--- src/rtl/pong_pkg.sv ---
// Shared types and constants for the pong encoder/paddle blocks.
package pong_pkg;

   localparam int unsigned POS_W = 6;

   typedef enum logic {DIR_UP, DIR_DN} dir_e;
   typedef enum logic {ST_IDLE, ST_STEP} state_e;

   // {a,b} levels per phase; A leads going up, B leads going down
   localparam logic [1:0] PH_UP [0:3] = '{2'b10, 2'b11, 2'b01, 2'b00};
   localparam logic [1:0] PH_DN [0:3] = '{2'b01, 2'b11, 2'b10, 2'b00};

   function automatic logic [1:0] phase_level(input dir_e dir, input logic [1:0] ph);
      return (dir == DIR_UP) ? PH_UP[ph] : PH_DN[ph];
   endfunction

endpackage

--- src/rtl/dwell_timer.sv ---
// DWELL-cycle down-counter: start loads it, expire_c_o is high once it has run out.
module dwell_timer #(
   parameter int unsigned DWELL = 4
) (
   input  logic clk,
   input  logic reset,
   input  logic start_i,
   output logic expire_c_o
);

   localparam int unsigned CNT_W = $clog2(DWELL + 1);

   logic [CNT_W-1:0] count_q;

   always_ff @(posedge clk or posedge reset) begin
      if (reset) begin
         count_q <= '0;
      end else if (start_i) begin
         count_q <= CNT_W'(DWELL - 1);
      end else if (count_q != '0) begin
         count_q <= count_q - CNT_W'(1);
      end
   end

   assign expire_c_o = (count_q == '0);

endmodule

--- src/rtl/quad_encoder_tx.sv ---
// Quadrature emitter: walks pos toward a commanded target one full
// 4-phase Gray cycle per unit, driving enc_a/enc_b.
module quad_encoder_tx
   import pong_pkg::*;
#(
   parameter int unsigned      DWELL    = 4,
   parameter logic [POS_W-1:0] HOME_POS = 6'd28
) (
   input  logic             clk,
   input  logic             reset,
   input  logic             cmd_valid,
   input  logic [POS_W-1:0] cmd_target,
   output logic             cmd_ready,
   input  logic             abort,
   input  logic             home,
   output logic             enc_a,
   output logic             enc_b,
   output logic [POS_W-1:0] pos,
   output logic             busy,
   output logic             done
);

   state_e           state_q;
   dir_e             dir_q;
   logic [1:0]       phase_q;
   logic [POS_W-1:0] pos_q;
   logic [POS_W-1:0] tgt_q;
   logic             abort_q;
   logic             zero_pend_q;
   logic [1:0]       enc_q;
   logic             busy_q;
   logic             done_q;
   logic             ready_q;

   logic expire_c;
   logic accept_c;
   logic finish_c;
   logic tmr_start_c;
   dir_e acc_dir_c;
   dir_e cont_dir_c;

   assign accept_c   = (state_q == ST_IDLE) && cmd_valid && !home;
   assign acc_dir_c  = (cmd_target > pos_q) ? DIR_UP : DIR_DN;
   assign cont_dir_c = (tgt_q > pos_q) ? DIR_UP : DIR_DN;
   // pos_q already reflects this step: it moved on entry to phase 3
   assign finish_c   = (state_q == ST_STEP) && expire_c && (phase_q == 2'd3) &&
                       ((pos_q == tgt_q) || abort_q || abort);
   assign tmr_start_c = (accept_c && (cmd_target != pos_q)) ||
                        ((state_q == ST_STEP) && expire_c && !finish_c);

   dwell_timer #(.DWELL(DWELL)) u_dwell (
      .clk        (clk),
      .reset      (reset),
      .start_i    (tmr_start_c),
      .expire_c_o (expire_c)
   );

   always_ff @(posedge clk or posedge reset) begin
      if (reset) begin
         state_q     <= ST_IDLE;
         dir_q       <= DIR_UP;
         phase_q     <= 2'd0;
         pos_q       <= HOME_POS;
         tgt_q       <= HOME_POS;
         abort_q     <= 1'b0;
         zero_pend_q <= 1'b0;
         enc_q       <= 2'b00;
         busy_q      <= 1'b0;
         done_q      <= 1'b0;
         ready_q     <= 1'b1;
      end else begin
         done_q      <= zero_pend_q;
         zero_pend_q <= 1'b0;
         case (state_q)
            ST_IDLE: begin
               if (home) begin
                  pos_q <= HOME_POS;
               end else if (cmd_valid) begin
                  if (cmd_target == pos_q) begin
                     zero_pend_q <= 1'b1;
                  end else begin
                     state_q <= ST_STEP;
                     tgt_q   <= cmd_target;
                     dir_q   <= acc_dir_c;
                     phase_q <= 2'd0;
                     enc_q   <= phase_level(acc_dir_c, 2'd0);
                     abort_q <= 1'b0;
                     busy_q  <= 1'b1;
                     ready_q <= 1'b0;
                  end
               end
            end
            default: begin
               if (abort) abort_q <= 1'b1;
               if (expire_c) begin
                  if (phase_q == 2'd2) begin
                     pos_q <= (dir_q == DIR_UP) ? pos_q + POS_W'(1) : pos_q - POS_W'(1);
                  end
                  if (phase_q != 2'd3) begin
                     phase_q <= phase_q + 2'd1;
                     enc_q   <= phase_level(dir_q, phase_q + 2'd1);
                  end else if (finish_c) begin
                     state_q <= ST_IDLE;
                     abort_q <= 1'b0;
                     busy_q  <= 1'b0;
                     ready_q <= 1'b1;
                     done_q  <= 1'b1;
                  end else begin
                     dir_q   <= cont_dir_c;
                     phase_q <= 2'd0;
                     enc_q   <= phase_level(cont_dir_c, 2'd0);
                  end
               end
            end
         endcase
      end
   end

   assign enc_a     = enc_q[1];
   assign enc_b     = enc_q[0];
   assign pos       = pos_q;
   assign busy      = busy_q;
   assign done      = done_q;
   assign cmd_ready = ready_q;

endmodule

--- config.mk ---
export PLATFORM = asap7
export DESIGN_NAME = quad_encoder_tx
export DESIGN_NICKNAME = d
export VERILOG_FILES = /design/src/rtl/pong_pkg.sv /design/src/rtl/dwell_timer.sv /design/src/rtl/quad_encoder_tx.sv
export SDC_FILE = /design/constraint.sdc
export NUM_CORES = 1
export LEC_CHECK = 0
export CORE_AREA = 1 1 6.2 9
export CORNER = TC
export CTS_BUF_LIST = BUFx2_ASAP7_75t_R BUFx4_ASAP7_75t_R BUFx8_ASAP7_75t_R
export CTS_CLUSTER_DIAMETER = 15
export DETAILED_ROUTE_END_ITERATION = 10
export DIE_AREA = 0 0 7.2 10
export DONT_BUFFER_PORTS = 1
export HOLD_SLACK_MARGIN = 5.0
export PLACE_DENSITY = 0.78
export SETUP_SLACK_MARGIN = 2.0
export SLEW_MARGIN = 20
export SYNTH_ARGS = -nofsm -noshare
export SYNTH_HDL_FRONTEND = slang
export SYNTH_SLANG_ARGS = --single-unit
--- constraint.sdc ---
# times in ps, capacitances in fF
create_clock -name clk -period 980 [get_ports clk]
set_clock_uncertainty 20 [all_clocks]
set_input_delay 49 -clock clk [delete_from_list [all_inputs] [get_ports clk]]
set_output_delay 49 -clock clk [all_outputs]
set_load 2 [all_outputs]
==> summary.md <==
| Metric | Value |
|---|---|
| Gr usage total | `0.07898` |
| Root buffer cell | `BUFx2` |
| Worst Max-Slew Pin Slew | `144.7 ps` |
| Req. time, crit path | `998 ps` |
| Period minus WS final | `402.0 ps` |
| Max-slew violations | `0` |
| Final Hold Vio Count | `0` |
| Rows | `29` |
| # IOs | `22` |
| RSZ-0062 raised after global routing | `false` |
| Slowest stage delay, CP | `102 ps` |
| Power per Cell Area | `7212 nW/um2` |
| Drt first pass iters | `3` |
| CTS sink cnt | `26` |
| Cell Area, Synth | `25.09 um2` |
| Synth top area cells | `DFFASRHQNx1 39%, OA21x2 6.5%, INVx1 4.7%` |
| RD Place Congestion | `0.5504` |
| Synthesized flop and latch total | `26` |
| CTS resizes | `0` |
| Synth-to-layout area growth | `14.00%` |
| Initial Util | `0.6247` |
| Sw frac | `0.4237` |
| M3 Routed Length | `263 um` |
| Sequential area share after synthesis | `0.3928` |
| Dpl cells | `256` |
| Peak VDD IR | `0.002634 V` |
| Multi-input logic area | `12.82 um2` |
| Routed Antenna Nets | `0` |
| Crit-path cells | `XOR2x1, OA211x2, AND2x4, OR3x1, NAND2x1, OA21x2, BUFx2` |
| Post-Layout Cell Count | `279` |
| Number of global-route vias before repair | `1691` |
| FFs w/ async S/R, synth | `1.000` |
| Die Y | `10 um` |
| CP Launch Type | `register` |
| WP data arrival | `420 ps` |
| DR iter-0 viols | `44` |
| Final Util | `0.7122` |
| P_int | `118.9 uW` |
| First-pass GRT wire length | `730 um` |
| Unique masters post-synth | `32` |
| Wire length per cell | `1.631 um` |
| Leak pwr | `18.56 nW` |
| Setup crit end kind | `register` |
| R2r setup slk | `578 ps` |
| Nets | `235` |
| H-tree lvl count | `1` |
| Slowest CP cell | `DFFASRHQNx1` |
| Combinational Power Share | `0.572` |
| Status | `finished, final reports clean` |
| Pre-CTS setup slack | `603.6 ps` |
| Mean area per synthesized cell | `0.1386 um2` |
| Seq pwr share | `0.350` |
| CTS buffer count | `3` |
| Ys flop type | `DFFASRHQNx1` |
| Area leader, netlist | `DFFASRHQNx1` |
| Ys Warns | `1` |
| Achievable Freq | `2.488 GHz` |
| Core Area | `40.17 um2` |
| CTS tree | `built` |
| Setup Fix Bufs, Post-CTS | `0` |
| Mapped Cells | `181` |
| Final worst setup slack | `578.0 ps` |
| Total wire length | `455 um` |
| Final Instance Area | `28.61 um2` |
| Commonest non-fill, non-tap cell in the layout | `INVx1` |
| Crit Path Max Fanout | `15` |
| Slew HR | `0.5477` |
| Die Width | `7.200 um` |
| Most frequent cells in the layout | `27 x INVx1, 26 x DFFASRHQNx1, 26 x TIEHIx1` |
| # diodes | `0` |
| Share of layout cells above drive strength 1 | `0.3394` |
| Dpl hpwl | `353.2 um` |
| Final setup TNS | `0 ps` |
| M2 wire length | `138 um` |
| Gr ovfl total | `0` |
| Filler cell count in the final layout | `227` |
| DRC Markers | `0` |
| MaxCap Viol Count | `0` |
| Port bufs | `0` |
| Clock transition at path regs | `45 ps` |
| Period utilization | `0.4102` |
| Top cell type's share of synthesized area | `0.3928` |
| Vias post-DR | `1713` |
| Clock Power Share | `0.078` |
| Setup Viol. Count Final | `0` |
| Hold Crit Class | `input port to register` |
| Deepest clock path buffer count | `2` |
| Kind of critical path | `register to register` |
| Routed wl M4 | `35 um` |
| Clk Latency, worst-skew pair | `52 ps` |
| Largest net degree at the start of global routing | `27` |
| Die area | `72.00 um2` |
| Sequential cell area | `9.856 um2` |
| Psw | `87.41 uW` |
| Dpl cell area | `26.83 um2` |
| Vias/cell | `6.140` |
==> worst max-delay path: cells and delay by family (launching register included) <==
| family | cells | cell delay, ps |
|---|---|---|
| flops | 1 | 102 |
| simple gates | 3 | 130 |
| compound gates | 2 | 74 |
| xor+xnor | 1 | 41 |
| buf+inv | 1 | 18 |
==> final cells by class <==
class	instances	area share
timing repair buffer	20	0.05148
inverter	28	0.04332
tie	26	0.03976
tap	58	0.05912
multi-input combinational	117	0.4480
sequential	26	0.3445
clock buffer	4	0.01376
==> path summary, 6_finish.rpt <==
kind | cells after the start | to | start
min in group asynchronous | 4 | done | reset
setup reg to reg | 7 | tgt_q[2] | pos[5]
hold / removal | 3 | tgt_q[4] | cmd_target[4]
setup / recovery | 7 | tgt_q[2] | pos[5]
max in group asynchronous | 4 | pos[2] | reset
hold reg to reg | 1 | busy | busy
==> per-stage QoR <==
stage                     hold WS [ps]  power [mW]
after global routing             7.034      0.2127
after detailed placement         37.94      0.1856
final                            7.373      0.2063
after floorplan                  34.70      0.1814
after CTS                        5.139      0.2059
after global placement           36.92      0.1836
==> cell usage after synthesis, drive strengths merged, types with 5 or more instances <==
cell,number
AND3,5
OR3,5
NOR2,8
MAJ,5
NAND2,13
XNOR2,7
AO21,10
AOI21,5
DFFASRHQN,26
AND2,11
OR4,6
BUF,9
INV,28
OA21,16
==> timing repair <==
action | CTS | global route
hold endpoints to repair | 37 | 1
hold buffers | 18 | 1
setup endpoints to repair | 0 | 0
==> registers in the layout, indices dropped and copies added (netlist names) <==
name             cells
pos                  6
busy                 1
enc_q                2
state_q              1
abort_q              1
zero_pend_q          1
phase_q              2
u_dwell.count_q      3
tgt_q                6
dir_q                1
cmd_ready            1
done                 1
==> power by group through the flow <==
stage / Sequential (mW) / Clock (mW) / Combinational (mW)
floorplan: 0.0641 / 0 / 0.117
global placement: 0.0728 / 0 / 0.111
detailed placement: 0.0731 / 0 / 0.112
CTS: 0.0720 / 0.0161 / 0.118
global route: 0.0732 / 0.0168 / 0.123
finish: 0.0721 / 0.0161 / 0.118
==> cell families (layout without fill, tap and decap cells) <==
group	count (synthesis)	in the layout	share of synthesized area
buf+inv	37	52	0.09471
other cells	1	26	0.001743
flops	26	26	0.3928
xor+xnor	11	11	0.07089
fa+ha+maj	7	7	0.04242
simple gates	54	54	0.2010
compound gates	45	45	0.1964
==> layer usage <==
metal | up-vias | share of wire | track usage
M1 | 645 | - | -
M2 | 965 | 0.30 | 0.1479
M3 | 86 | 0.58 | 0.1875
M4 | 17 | 0.077 | 0.01777
M5 | 0 | 0.037 | 0.02424
M6 | 0 | 0 | 0
M7 | - | 0 | 0
Note: power is estimated with default switching activity, not from simulation.
